File: src/rtl/disp_arbiter_amisha_pkg.sv
// disp_arbiter_amisha_pkg
// Shared definitions for the two-requester display arbiter: the ownership
// FSM encoding, the hold-counter width and the default decimal-point
// pattern shown while nobody owns the display.
package disp_arbiter_amisha_pkg;

  // Who currently owns the display
  typedef enum logic [1:0] {
    IDLE = 2'd0,
    OWN0 = 2'd1,
    OWN1 = 2'd2
  } state_t;

  // Width of the contested-hold counter
  localparam int HOLD_W = 24;

  // Decimal points driven while the display is unowned (all segments off)
  localparam logic [3:0] IDLE_DP_DEFAULT = 4'b1111;

endpackage

File: src/rtl/disp_arbiter_amisha_if.sv
// disp_arbiter_amisha_if
// Bundles the request/data inputs of both requesters and the arbitrated
// display outputs.
//   master : requester side (drives req/hex/dp inputs, sees grant and data)
//   slave  : arbiter side
// Signals:
//   req0_amisha/req1_amisha        level-sensitive display requests
//   hex0_in_amisha/hex1_in_amisha  16-bit digit words, [15:12]=hex3..[3:0]=hex0
//   dp0_in_amisha/dp1_in_amisha    4-bit decimal points per requester
//   gnt_amisha                     one-hot-or-zero grant
//   hex_out_amisha/dp_out_amisha   digits and points toward the hex mux
//   busy_amisha                    high whenever a grant is active
interface disp_arbiter_amisha_if;
  import disp_arbiter_amisha_pkg::*;

  logic        req0_amisha;
  logic        req1_amisha;
  logic [15:0] hex0_in_amisha;
  logic [15:0] hex1_in_amisha;
  logic [3:0]  dp0_in_amisha;
  logic [3:0]  dp1_in_amisha;
  logic [1:0]  gnt_amisha;
  logic [15:0] hex_out_amisha;
  logic [3:0]  dp_out_amisha;
  logic        busy_amisha;

  modport master (
    output req0_amisha, req1_amisha, hex0_in_amisha, hex1_in_amisha,
           dp0_in_amisha, dp1_in_amisha,
    input  gnt_amisha, hex_out_amisha, dp_out_amisha, busy_amisha
  );

  modport slave (
    input  req0_amisha, req1_amisha, hex0_in_amisha, hex1_in_amisha,
           dp0_in_amisha, dp1_in_amisha,
    output gnt_amisha, hex_out_amisha, dp_out_amisha, busy_amisha
  );

endinterface

File: src/rtl/disp_arbiter_amisha.sv
// disp_arbiter_amisha
// Arbitrates a single 4-digit hex display between two requesters. A lone
// requester keeps the display as long as it asks; when both ask, the owner
// gets MAX_HOLD cycles before the display moves to the other side. Ties
// from IDLE go to whoever was not served last. All outputs are registered
// and the new owner's data appears on the same edge that raises its grant.
// Ports:
//   clk_amisha    sole clock, rising edge
//   reset_amisha  asynchronous active-high reset
//   bus           slave side of disp_arbiter_amisha_if (requests, data in,
//                 grant, data out, busy)
// Parameters:
//   MAX_HOLD      contested time slice in clock cycles
//   IDLE_DP       dp_out value while the display is unowned
module disp_arbiter_amisha
  import disp_arbiter_amisha_pkg::*;
#(
  parameter logic [HOLD_W-1:0] MAX_HOLD = 24'd5_000_000,
  parameter logic [3:0]        IDLE_DP  = IDLE_DP_DEFAULT
) (
  input logic                   clk_amisha,
  input logic                   reset_amisha,
  disp_arbiter_amisha_if.slave  bus
);

  state_t              state_q, state_d;
  logic [HOLD_W-1:0]   cnt_q, cnt_d;
  logic                lp_q, lp_d;
  logic [1:0]          gnt_q, gnt_d;
  logic [15:0]         hex_q, hex_d;
  logic [3:0]          dp_q, dp_d;
  logic                busy_q, busy_d;

  logic                req0, req1;
  logic                holdDone;
  logic                contested;

  assign req0      = bus.req0_amisha;
  assign req1      = bus.req1_amisha;
  assign holdDone  = (cnt_q == MAX_HOLD - 1'b1);
  assign contested = (state_q != IDLE) && req0 && req1;

  // State, hold counter and last-served pointer. lp resets to 1 so that
  // requester 0 wins the very first tie.
  always_ff @(posedge clk_amisha or posedge reset_amisha) begin
    if (reset_amisha) begin
      state_q <= IDLE;
      cnt_q   <= '0;
      lp_q    <= 1'b1;
    end else begin
      state_q <= state_d;
      cnt_q   <= cnt_d;
      lp_q    <= lp_d;
    end
  end

  // Next ownership. Dropping a request hands over directly to a waiting
  // peer with no idle cycle; a contested owner yields once its slice ends.
  always_comb begin
    state_d = state_q;
    case (state_q)
      IDLE: begin
        if (req0 && req1)  state_d = lp_q ? OWN0 : OWN1;
        else if (req0)     state_d = OWN0;
        else if (req1)     state_d = OWN1;
      end
      OWN0: begin
        if (!req0)                 state_d = req1 ? OWN1 : IDLE;
        else if (req1 && holdDone) state_d = OWN1;
      end
      OWN1: begin
        if (!req1)                 state_d = req0 ? OWN0 : IDLE;
        else if (req0 && holdDone) state_d = OWN0;
      end
      default: state_d = IDLE;
    endcase
  end

  // Counter only runs while the owner is contested and cleared on every
  // ownership change, so it tops out at MAX_HOLD-1 and never wraps.
  always_comb begin
    cnt_d = '0;
    if ((state_d == state_q) && contested) cnt_d = cnt_q + HOLD_W'(1);
    lp_d = lp_q;
    if (state_d == OWN0) lp_d = 1'b0;
    if (state_d == OWN1) lp_d = 1'b1;
  end

  // Output values are decoded from the upcoming state so the grant and the
  // new owner's data land on the same edge.
  always_comb begin
    gnt_d  = 2'b00;
    hex_d  = 16'h0000;
    dp_d   = IDLE_DP;
    busy_d = 1'b0;
    case (state_d)
      OWN0: begin
        gnt_d  = 2'b01;
        hex_d  = bus.hex0_in_amisha;
        dp_d   = bus.dp0_in_amisha;
        busy_d = 1'b1;
      end
      OWN1: begin
        gnt_d  = 2'b10;
        hex_d  = bus.hex1_in_amisha;
        dp_d   = bus.dp1_in_amisha;
        busy_d = 1'b1;
      end
      default: ;
    endcase
  end

  // Output registers
  always_ff @(posedge clk_amisha or posedge reset_amisha) begin
    if (reset_amisha) begin
      gnt_q  <= 2'b00;
      hex_q  <= 16'h0000;
      dp_q   <= IDLE_DP;
      busy_q <= 1'b0;
    end else begin
      gnt_q  <= gnt_d;
      hex_q  <= hex_d;
      dp_q   <= dp_d;
      busy_q <= busy_d;
    end
  end

  assign bus.gnt_amisha     = gnt_q;
  assign bus.hex_out_amisha = hex_q;
  assign bus.dp_out_amisha  = dp_q;
  assign bus.busy_amisha    = busy_q;

endmodule

File: src/flat_wrapper.sv
// flat-port wrapper written by rule: the top's interface ports become plain ports
module disp_arbiter_amisha_flat import disp_arbiter_amisha_pkg::*;
#(
  parameter logic [HOLD_W-1:0] MAX_HOLD = 24'd5_000_000,
  parameter logic [3:0]        IDLE_DP  = IDLE_DP_DEFAULT
)
  (clk_amisha, reset_amisha, bus_req0_amisha, bus_req1_amisha, bus_hex0_in_amisha, bus_hex1_in_amisha, bus_dp0_in_amisha, bus_dp1_in_amisha, bus_gnt_amisha, bus_hex_out_amisha, bus_dp_out_amisha, bus_busy_amisha);
  disp_arbiter_amisha_if bus_i ();
  input logic clk_amisha;
  input logic reset_amisha;
  input wire logic [$bits(bus_i.req0_amisha)-1:0] bus_req0_amisha;
  input wire logic [$bits(bus_i.req1_amisha)-1:0] bus_req1_amisha;
  input wire logic [$bits(bus_i.hex0_in_amisha)-1:0] bus_hex0_in_amisha;
  input wire logic [$bits(bus_i.hex1_in_amisha)-1:0] bus_hex1_in_amisha;
  input wire logic [$bits(bus_i.dp0_in_amisha)-1:0] bus_dp0_in_amisha;
  input wire logic [$bits(bus_i.dp1_in_amisha)-1:0] bus_dp1_in_amisha;
  output wire logic [$bits(bus_i.gnt_amisha)-1:0] bus_gnt_amisha;
  output wire logic [$bits(bus_i.hex_out_amisha)-1:0] bus_hex_out_amisha;
  output wire logic [$bits(bus_i.dp_out_amisha)-1:0] bus_dp_out_amisha;
  output wire logic [$bits(bus_i.busy_amisha)-1:0] bus_busy_amisha;
  assign bus_i.req0_amisha = bus_req0_amisha;
  assign bus_i.req1_amisha = bus_req1_amisha;
  assign bus_i.hex0_in_amisha = bus_hex0_in_amisha;
  assign bus_i.hex1_in_amisha = bus_hex1_in_amisha;
  assign bus_i.dp0_in_amisha = bus_dp0_in_amisha;
  assign bus_i.dp1_in_amisha = bus_dp1_in_amisha;
  assign bus_gnt_amisha = bus_i.gnt_amisha;
  assign bus_hex_out_amisha = bus_i.hex_out_amisha;
  assign bus_dp_out_amisha = bus_i.dp_out_amisha;
  assign bus_busy_amisha = bus_i.busy_amisha;
  disp_arbiter_amisha #(.MAX_HOLD(MAX_HOLD), .IDLE_DP(IDLE_DP)) u_core (.clk_amisha(clk_amisha), .reset_amisha(reset_amisha), .bus(bus_i));
endmodule
File: config.mk
export PLATFORM = ihp-sg13g2
export DESIGN_NAME = disp_arbiter_amisha_flat
export DESIGN_NICKNAME = d
export VERILOG_FILES = /design/src/rtl/disp_arbiter_amisha_pkg.sv /design/src/rtl/disp_arbiter_amisha_if.sv /design/src/rtl/disp_arbiter_amisha.sv /design/src/flat_wrapper.sv
export SDC_FILE = /design/constraint.sdc
export NUM_CORES = 1
export LEC_CHECK = 0
export BUFFER_PORTS_ARGS = -buffer_cell sg13g2_buf_2
export CORE_AREA = 17 17 114 117
export DETAILED_ROUTE_END_ITERATION = 7
export DIE_AREA = 0 0 131 134
export PLACE_DENSITY = 0.68
export SETUP_SLACK_MARGIN = 0.5
export SLEW_MARGIN = 20
export SYNTH_ARGS = -nofsm -noshare
export SYNTH_HDL_FRONTEND = slang
export SYNTH_SLANG_ARGS = --single-unit
File: constraint.sdc
create_clock -name clk_amisha -period 4 [get_ports clk_amisha]
set_clock_uncertainty 0.2 [all_clocks]
set_input_delay 0.8 -clock clk_amisha [delete_from_list [all_inputs] [get_ports clk_amisha]]
set_output_delay 0.8 -clock clk_amisha [all_outputs]
set_load 0.02 [all_outputs]
==> results.yml, run 1 <==
min_path:
  hold_path_startpoint: "u_core.cnt_q[14]"
  hp-class: "reg -> reg"
  hold-path-cell-count: 2
grt:
  antenna_found_initial: 0
  grt_pass1_wl_mm: 11.3
  overflow: 0
  track_usage_pct: 5.71
  grt_max_degree: 9
  grt_pass1_vias: 1849
cells_and_area:
  fin_nets: 359
  fin_area_sq_um: 4870
  final_cell_mix: "66 x buf_2, 48 x dfrbpq_1, 29 x nor2_1"
  antennaDiodeCount: 0
  drive_above_1_share_pct: 26.2
  final_common_cell: "buf_2"
  layout-area-overhead-vs-synth_pct: 18.2
critical_path:
  crit_chain: "and4_1 > nand2_1 > nor3_2 > mux2_1 > nand2_2 > buf_1 > buf_1 > o21ai_1"
  crit_arrival_ps: 1830
  endpoint: "u_core.bus.hex_out_amisha[10]"
  required_ps: 3900
  cp.depth: 8
  cp_slowest_cell: "mux2_1"
  r2r-start: "u_core.cnt_q[0]"
  crit_buf_inv: 2
  setup.worst_path.class: "reg -> reg"
  r2r.worst_path.cells: 8
  cp-start-kind: "flop"
  cp_max_fo: 8
  cpMostUsedCell: "buf_1"
  crit_family: "simple AND/OR/NAND/NOR gates"
  r2r-end: "u_core.bus.hex_out_amisha[10]"
  end_kind: "flop"
  reg2reg_slack_ps: 2070
  cp-startpoint: "u_core.cnt_q[0]"
  max_stage_delay_ps: 270
logic_synthesis:
  synth_seq_area_share_pct: 57.1
  syn_area_sq_um: 4120
  netlist-cell-type-count: 27
  syn_nets: 276
  syn_avg_cell_area_sq_um: 17.7
  yosys_warnings: 1
  ys_ff_latch: 48
  synthCells: 232
  synth_top_area_share_pct: 57.1
  ys_top_cells_by_area: "dfrbpq_1 57%, xor2_1 5.3%, nor2_1 5.1%"
  synth_top_cell_by_area: "dfrbpq_1"
sta:
  slew_headroom_pct: 85.0
  drv_fanout: 0
  rsz0062_at_grt: "no"
  worstMarginPinSlew_ps: 377
  setup_viol: 0
  worst_slack_ps: 2070
  hold_violations: 0
  hold_slack_ps: 124
  fin_setup_tns_ps: 0
  finalCriticalPeriod_ps: 1930
  finalCritPeriodShare_pct: 48.3
  drv_slew: 0
  fmax_ghz: 0.518
clock_network:
  clkTransAtPathRegs_ps: 40
  cts.htree.levels: 3
  root_buffer: "buf_4"
  cts_setup_buffers: 0
  clockBufferDepth: 2
  clock_latency_ps: 230
  hold_buffers: 0
  cts_tree: "done"
  cts_resized: 0
  numCtsBuffers: 9
  clock-sinks: 48
pwr:
  total_power_w: 0.000993
  ir_drop_mv: 1.72
  p_seq_share_pct: 70.4
  sw_frac_of_total_pct: 17.6
  p_int_w: 0.000818
  p_leak_nw: 292
  power.share.combinational_pct: 11.6
  clkPwrFrac_pct: 18.0
  power_switching_w: 0.000174
  p_per_area_nw_per_um2: 204
routing:
  drt_pass1_iterations: 4
  drt_iter0_markers: 61
  vias: 1761
  wirelength_mm: 6.93
  drc: 0
  ant_nets: 0
  wl_per_cell_microns: 22.1
  viasPerCell: 5.63
floorplanning:
  die_w_microns: 131
  dieArea_sq_um: 17600
  core.rowCount: 25
  start_util_pct: 45.2
  core_sq_um: 9120
  die_h_microns: 134
  io_pins: 67
  nWellTaps: 0
placement:
  gp_congestion: 0.585
  io_buffers: 66
  dp.final_hpwl_mm: 5.53
  dpl_cell_area_sq_um: 4740
  pre_cts_ws_ps: 1890
job:
  maxCapViolations: 0
run_status:
  outcome: "complete, no violations"
-- state kept, by name, summed over array words and instances, names as in the netlist --
name,flops
u_core.cnt_q,24
u_core.bus.hex_out_amisha,16
u_core.bus.dp_out_amisha,4
u_core.bus.gnt_amisha,2
u_core.bus.busy_amisha,1
u_core.lp_q,1
-- worst register-to-register path, stage by stage (launching register included) --
cell and delay [ps]:
dfrbpq_1 230, and4_1 260, nand2_1 120, nor3_2 190
mux2_1 270, nand2_2 60, buf_1 160, buf_1 210
o21ai_1 90
-- cell usage after synthesis (all sizes together) --
library cell / number
mux2: 2
nor2b: 1
nand2b: 1
and3: 4
a22oi: 1
dfrbpq: 48
xor2: 15
and4: 3
xnor2: 9
o21ai: 20
nand4: 9
nor3: 3
or4: 2
nor4: 1
nand2: 8
a21oi: 1
and2: 6
nor2: 33
nand3: 23
buf: 10
inv: 28
a221oi: 4
-- cell type report --
class	count	area, sq um
Multi-Input combinational cell	146	1520
Timing Repair Buffer	82	715
Sequential cell	48	2350
Clock buffer	9	131
Fill cell	494	4250
Inverter	28	152
-- power by group through the flow --
stage	Combinational (W)	Clock, W	Sequential, W
floorplan	0.0000493	0	0.000721
global placement	0.000115	0	0.000707
detailed placement	0.000117	0	0.000707
CTS	0.000116	0.000184	0.000699
global route	0.000127	0.000201	0.000700
finish	0.000115	0.000178	0.000699
-- how the worst min path moves through the flow --
stage	to	slack, ps
finish	u_core.cnt_q[14]	120
global route	u_core.cnt_q[14]	140
CTS	u_core.cnt_q[14]	130
detailed placement	u_core.cnt_q[14]	110
global placement	u_core.cnt_q[0]	110
floorplan	u_core.cnt_q[0]	80
-- stage by stage --
| stage | std cells | util (%) |
|---|---|---|
| CTS | 313 | 53.4 |
| global placement | 304 | 52.0 |
| floorplan | 232 | - |
| global route | 313 | 53.4 |
| detailed placement | 304 | 52.0 |
| finish | 313 | 53.4 |
-- logic make-up after synthesis --
| group | Yosys count | share of synthesized area [%] |
|---|---|---|
| simple gates | 94 | 21.2 |
| flops | 48 | 57.1 |
| buf+inv | 38 | 5.99 |
| compound gates | 26 | 6.30 |
| xor+xnor | 24 | 8.46 |
| mux | 2 | 0.881 |
-- routing by layer --
layer	vias up	routed length [microns]	track usage, %
Metal4	0	4	0
Metal2	789	3570	13.1
Metal3	2	3360	10.1
Metal5	-	0	0
Metal1	970	-	-
No activity file was read; power rests on OpenSTA's default activity.
==> run 2, diff against run 1 <==
--- a/config.mk
+++ b/config.mk
@@ -5,11 +5,12 @@
 export SDC_FILE = /design/constraint.sdc
 export NUM_CORES = 1
 export LEC_CHECK = 0
+export ABC_AREA = 1
 export BUFFER_PORTS_ARGS = -buffer_cell sg13g2_buf_2
-export CORE_AREA = 17 17 114 117
+export CORE_AREA = 17 17 112 115
 export DETAILED_ROUTE_END_ITERATION = 7
-export DIE_AREA = 0 0 131 134
-export PLACE_DENSITY = 0.68
+export DIE_AREA = 0 0 129 132
+export PLACE_DENSITY = 0.72
 export SETUP_SLACK_MARGIN = 0.5
 export SLEW_MARGIN = 20
 export SYNTH_ARGS = -nofsm -noshare
==> constraint.sdc (replaced) <==
create_clock -name clk_amisha -period 1.6 [get_ports clk_amisha]
set_clock_uncertainty 0.2 [all_clocks]
set_input_delay 0.32 -clock clk_amisha [delete_from_list [all_inputs] [get_ports clk_amisha]]
set_output_delay 0.32 -clock clk_amisha [all_outputs]
set_load 0.02 [all_outputs]
==> run 2 against run 1 <==
  * The flow now finishes with violations (negative setup slack)
  * Routed wire length increased by 17%
  * Non-clock buffer count grew 67
  * Clock power grew to 2.9 times the previous value
  * Largest cell class unchanged
  * Sequential share of layout area fell by 7.2 points
  * Largest power group unchanged
==> results.yml, run 2 <==
run_status:
  outcome: "complete, but fails checks"
  violations: "negative setup slack"
logic_synthesis:
  synthCells: 252
  yosys_warnings: 1
  ys_ff_latch: 48
  synth_top_cell_by_area: "dfrbpq_1"
  syn_area_sq_um: 3960
  ys_top_cells_by_area: "dfrbpq_1 59%, inv_1 6.7%, nor2_1 5.9%"
  synthTopCellsByCount: "49 x inv_1, 48 x dfrbpq_1, 32 x nor2_1"
  netlist-cell-type-count: 18
  syn_nets: 296
  synth_flop_cell: "dfrbpq_1"
  synth_seq_area_share_pct: 59.3
  synth_top_area_share_pct: 59.3
  yosysMostFrequentCell: "inv_1"
  syn_avg_cell_area_sq_um: 15.7
clock_network:
  root_buffer: "buf_4"
  cts_tree: "done"
  clock-sinks: 48
  clock_latency_ps: 230
  clkTransAtPathRegs_ps: 50
  clockBufferDepth: 2
  numCtsBuffers: 9
  cts.htree.levels: 3
  hold_buffers: 0
critical_path:
  crit_chain: "inv_1 > nor3_2 > nand4_1 > nor3_2 > nand4_1 > nor3_2 > nand4_1 > nor3_2 > nand2_2 > nand2_2 > nor2b_2"
  setup.worst_path.class: "reg -> reg"
  required_ps: 1510
  cp_slowest_cell: "dfrbpq_1"
  max_stage_delay_ps: 190
  cp_max_fo: 4
  cpMostUsedCell: "nor3_2"
  crit_family: "simple AND/OR/NAND/NOR gates"
  end_kind: "flop"
  cp-start-kind: "flop"
  crit_arrival_ps: 1670
  crit_buf_inv: 1
pwr:
  p_seq_share_pct: 51.7
  power.share.combinational_pct: 35.5
  clkPwrFrac_pct: 12.8
  total_power_w: 0.00407
  ir_drop_mv: 11.0
  p_leak_nw: 242
  p_int_w: 0.00304
  sw_frac_of_total_pct: 25.2
  p_per_area_nw_per_um2: 708
  power_switching_w: 0.00102
sta:
  drv_fanout: 0
  slew_headroom_pct: 91.1
  setup_viol: 45
  hold_violations: 0
  worstMarginPinSlew_ps: 223
  worst_slack_ps: -160
  drv_slew: 0
  finalCritPeriodShare_pct: 110
  finalCriticalPeriod_ps: 1760
  fmax_ghz: 0.568
  rsz0062_at_grt: "yes"
routing:
  wl_per_cell_microns: 19.7
  wirelength_mm: 8.09
  top_layer: "Metal5"
  drc: 0
  metal2_length_mm: 4.46
  wl_metal4_microns: 192
  drt_iter0_markers: 108
  viasPerCell: 5.12
  wl_metal3_mm: 3.42
  ant_nets: 0
  vias: 2103
  drt_pass1_iterations: 4
floorplanning:
  die_h_microns: 132
  nWellTaps: 0
  core_sq_um: 8940
  start_util_pct: 44.4
  core.rowCount: 25
  die_w_microns: 129
  io_pins: 67
  dieArea_sq_um: 17000
grt:
  overflow: 0
  grt_pass1_vias: 2100
  grt_max_degree: 9
  antenna_found_initial: 0
  grt_pass1_wl_mm: 12.5
  track_usage_pct: 6.64
cells_and_area:
  final_common_cell: "buf_2"
  largest_reg_flops: 24
  drive_above_1_share_pct: 36.7
  final_cell_mix: "74 x buf_2, 65 x buf_1, 41 x dfrbpq_1"
  antennaDiodeCount: 0
  utilization_pct: 64.3
  layout-area-overhead-vs-synth_pct: 45.0
  fin_nets: 450
  fillers: 437
  largest-register: "u_core.cnt_q"
placement:
  dp.final_hpwl_mm: 5.92
  gp_congestion: 0.590
  io_buffers: 66
  pre_cts_ws_ps: -108
job:
  maxCapViolations: 0
min_path:
  hp-class: "in -> reg"
## run 2: cell count changes after synthesis, sizes merged, moves of 4 or more
| cell | before | now |
|---|---|---|
| xnor2 | 9 | 0 |
| and3 | 4 | 0 |
| a221oi | 4 | 0 |
| nand3 | 23 | 11 |
| nor3 | 3 | 28 |
| nand2 | 8 | 29 |
| buf | 10 | 6 |
| xor2 | 15 | 0 |
| inv | 28 | 49 |
| and2 | 6 | 1 |
| nor2b | 1 | 12 |
## run 2: what timing repair did
action | CTS | global route
setup buffers | 16 | 7
gates resized for setup | 30 | 24
endpoints found under the setup margin | 50 | 50
pin swaps | 3 | 5
## run 2: final cells by class
| type | instances | area [sq um] | area share (%) |
|---|---|---|---|
| repair buffers | 149 | 1480 | 25.8 |
| multi-input cells | 149 | 1430 | 24.9 |
| flip-flops and latches | 48 | 2360 | 41.1 |
| inverters | 49 | 287 | 4.99 |
| clock buffers | 16 | 181 | 3.16 |
## run 2: worst paths after layout
path	startpoint	endpoint	slack, ps	cells after the start
setup / recovery	u_core.cnt_q[3]	u_core.cnt_q[23]	-160	11
hold / removal	bus_hex0_in_amisha[12]	u_core.bus.hex_out_amisha[12]	50	3
setup reg to reg	u_core.cnt_q[3]	u_core.cnt_q[23]	-160	11
hold reg to reg	u_core.lp_q	u_core.lp_q	140	1
max in group asynchronous	reset_amisha	u_core.cnt_q[22]	660	4
min in group asynchronous	reset_amisha	u_core.cnt_q[3]	110	2
## run 2: power groups by stage
stage	Combinational, W	Clock [W]	Sequential (W)
3_3_place_gp	0.00106	0	0.00211
6_report	0.00144	0.000522	0.00210
4_1_cts	0.00131	0.000531	0.00210
3_5_place_dp	0.00107	0	0.00211
5_1_grt	0.00156	0.000584	0.00212
2_1_floorplan	0.000483	0	0.00223
## run 2: metal layers
metal	vias up	global-route usage, %
Metal5	-	0
Metal4	2	0
Metal3	31	10.6
Metal2	920	16.6
Metal1	1150	-
## run 2: stage by stage
step / TNS, ps / hold WS (ps) / cells / area, sq um
2_1_floorplan: -1010 / 45.4 / 252 / 4070
3_3_place_gp: -1460 / 104 / 372 / 5070
3_5_place_dp: -2090 / 123 / 372 / 5070
4_1_cts: -2220 / 41.4 / 404 / 5550
5_1_grt: -9940 / 30.2 / 411 / 5750
6_report: -3060 / 48.8 / 411 / 5750
## run 2: cells by family (layout without fill, tap and decap cells)
| group | Yosys count | after routing | synth area share (%) |
|---|---|---|---|
| buffers and inverters | 55 | 214 | 7.83 |
| AOI/OAI and AO/OA | 27 | 27 | 6.27 |
| and+or+nand+nor | 122 | 122 | 26.6 |
| DFF | 48 | 48 | 59.3 |
## run 2: tightest hold or removal path, cell delays in order
cell and delay, ps:
buf_2 60, nand2_2 30, o21ai_1 30
==> run 3, diff against run 2 <==
--- a/config.mk
+++ b/config.mk
@@ -11,7 +11,7 @@
 export DETAILED_ROUTE_END_ITERATION = 7
 export DIE_AREA = 0 0 129 132
 export PLACE_DENSITY = 0.72
-export SETUP_SLACK_MARGIN = 0.5
+export SETUP_SLACK_MARGIN = 0.02
 export SLEW_MARGIN = 20
 export SYNTH_ARGS = -nofsm -noshare
 export SYNTH_HDL_FRONTEND = slang
==> run 3 against run 2 <==
  * The flow still finishes with violations (negative setup slack)
  * Critical path type unchanged
  * Clock-buffer cell count stayed put
  * Non-clock buffer count stayed put
  * Clock power about the same
  * Sequential cell count unchanged
  * Sequential power about the same
  * Power shrank 0.83%
  * Cell count did not move
  * First-iteration DRC count is 16% lower
  * Routed wire length grew 3.1%
  * Hold slack lost 1.7 ps
  * Fmax grew 2.4%
  * Sequential share of layout area down 0.38 points
==> results.yml, run 3 (synthesis gave the netlist of run 2 again) <==
run_status:
  outcome: "complete, but fails checks"
  violations: "negative setup slack"
routing:
  wl_per_cell_microns: 20.3
  viasPerCell: 5.04
  drc: 0
  wirelength_mm: 8.34
  drt_pass1_iterations: 4
  vias: 2072
  ant_nets: 0
  drt_iter0_markers: 91
grt:
  grt_pass1_vias: 2177
  overflow: 0
  track_usage_pct: 6.87
  grt_pass1_wl_mm: 13.0
  antenna_found_initial: 0
  grt_max_degree: 9
clock_network:
  clockBufferDepth: 2
  cts_tree: "done"
  root_buffer: "buf_4"
  cts.htree.levels: 3
  numCtsBuffers: 9
  clock-sinks: 48
  clkTransAtPathRegs_ps: 50
  clock_latency_ps: 230
critical_path:
  cp-start-kind: "flop"
  cp_max_fo: 4
  required_ps: 1520
  crit_buf_inv: 1
  crit_family: "simple AND/OR/NAND/NOR gates"
  crit_chain: "nand2_2 > nor3_2 > nand4_1 > nor3_2 > nand4_1 > nor3_2 > nand4_1 > nor3_2 > buf_1 > o21ai_1 > nor2b_1"
  max_stage_delay_ps: 190
  crit_arrival_ps: 1640
  cp_slowest_cell: "dfrbpq_2"
  setup.worst_path.class: "reg -> reg"
  cpMostUsedCell: "nor3_2"
  end_kind: "flop"
floorplanning:
  die_h_microns: 132
  core_sq_um: 8940
  core.rowCount: 25
  start_util_pct: 44.4
  die_w_microns: 129
  nWellTaps: 0
  io_pins: 67
  dieArea_sq_um: 17000
cells_and_area:
  final_cell_mix: "74 x buf_2, 70 x buf_1, 45 x dfrbpq_1"
  layout-area-overhead-vs-synth_pct: 45.9
  seqCellArea_sq_um: 2360
  antennaDiodeCount: 0
  fin_area_sq_um: 5790
  multi_input_area_sq_um: 1500
  fin_nets: 450
  final_common_cell: "buf_2"
  drive_above_1_share_pct: 34.8
  utilization_pct: 64.8
  largest_reg_flops: 24
  largest-register: "u_core.cnt_q"
  fillers: 458
pwr:
  p_per_area_nw_per_um2: 697
  ir_drop_mv: 7.69
  p_seq_share_pct: 52.0
  p_leak_nw: 234
  power.share.combinational_pct: 35.1
  p_int_w: 0.00300
  sw_frac_of_total_pct: 25.6
  power_switching_w: 0.00103
  clkPwrFrac_pct: 12.9
min_path:
  hp-class: "in -> reg"
sta:
  rsz0062_at_grt: "yes"
  hold_violations: 0
  setup_viol: 44
  worst_slack_ps: -119
  worstMarginPinSlew_ps: 219
  fmax_ghz: 0.582
  finalCritPeriodShare_pct: 107
  finalCriticalPeriod_ps: 1720
  drv_fanout: 0
  slew_headroom_pct: 91.2
  drv_slew: 0
placement:
  dpl_cell_area_sq_um: 5060
  dp.final_hpwl_mm: 5.98
  gp_congestion: 0.584
  io_buffers: 66
  pre_cts_ws_ps: -214
job:
  maxCapViolations: 0
## run 3: cell types whose count changed in the layout (fill, tap and decap cells not counted), moves of 3 or more
cell and change:
buf_16 +3, dfrbpq_1 +4, nor3_1 -13, nand2_1 +10, nand2_2 -10, inv_1 +3, inv_2 -4, buf_8 -8
buf_1 +5, dfrbpq_2 -4, nor3_2 +13
## run 3: worst paths after layout
check,endpoint,startpoint,slack [ps],cells past startpoint
hold reg to reg,u_core.cnt_q[0],u_core.cnt_q[0],150,2
hold / removal,u_core.bus.hex_out_amisha[13],bus_hex0_in_amisha[13],50,3
max in group asynchronous,u_core.cnt_q[6],reset_amisha,620,4
min in group asynchronous,u_core.bus.hex_out_amisha[11],reset_amisha,230,2
setup / recovery,u_core.cnt_q[22],u_core.cnt_q[1],-120,11
setup reg to reg,u_core.cnt_q[22],u_core.cnt_q[1],-120,11
## run 3: per-layer routing
| layer | up-vias | GRT usage (%) | routed length, microns |
|---|---|---|---|
| Metal1 | 1151 | - | - |
| Metal2 | 891 | 17.1 | 4520 |
| Metal3 | 30 | 11.0 | 3610 |
| Metal4 | 0 | 0 | 211 |
| Metal5 | - | 0 | 0 |
## run 3: area by class of cell
| class | count | area share, % |
|---|---|---|
| inverters | 49 | 4.92 |
| flip-flops and latches | 48 | 40.7 |
| clock buffers | 16 | 3.14 |
| multi-input cells | 149 | 25.8 |
| repair buffers | 149 | 25.4 |
## run 3: power by group through the flow
stage	Clock (W)	Sequential [W]	Combinational (W)
3_5_place_dp	0	0.00212	0.00103
5_1_grt	0.000589	0.00211	0.00153
4_1_cts	0.000537	0.00210	0.00124
2_1_floorplan	0	0.00224	0.000399
3_3_place_gp	0	0.00211	0.00101
6_report	0.000522	0.00210	0.00142
## run 3: worst reg2reg max path, stage by stage, from the launching register on
cell and delay [ps]:
dfrbpq_2 190, nand2_2 60, nor3_2 90, nand4_1 150, nor3_2 120, nand4_1 160, nor3_2 110, nand4_1 160
nor3_2 160, buf_1 110, o21ai_1 60, nor2b_1 50
## run 3: stage by stage
step	power, W	hold slack [ps]	cells	setup TNS, ps
after CTS	0.00388	39.3	409	-1390
after detailed placement	0.00315	120	378	-6280
final	0.00404	47.1	411	-2390
after global routing	0.00423	28.9	411	-9310
after floorplan	0.00263	47.0	252	-1020
after global placement	0.00313	120	378	-3570
## run 3: timing repair
item	4_1_cts	5_1_grt
setup buffers	16	5
hold buffers	0	0
endpoints found under the setup margin	48	47
pin swaps	4	6
gates resized for setup	47	19
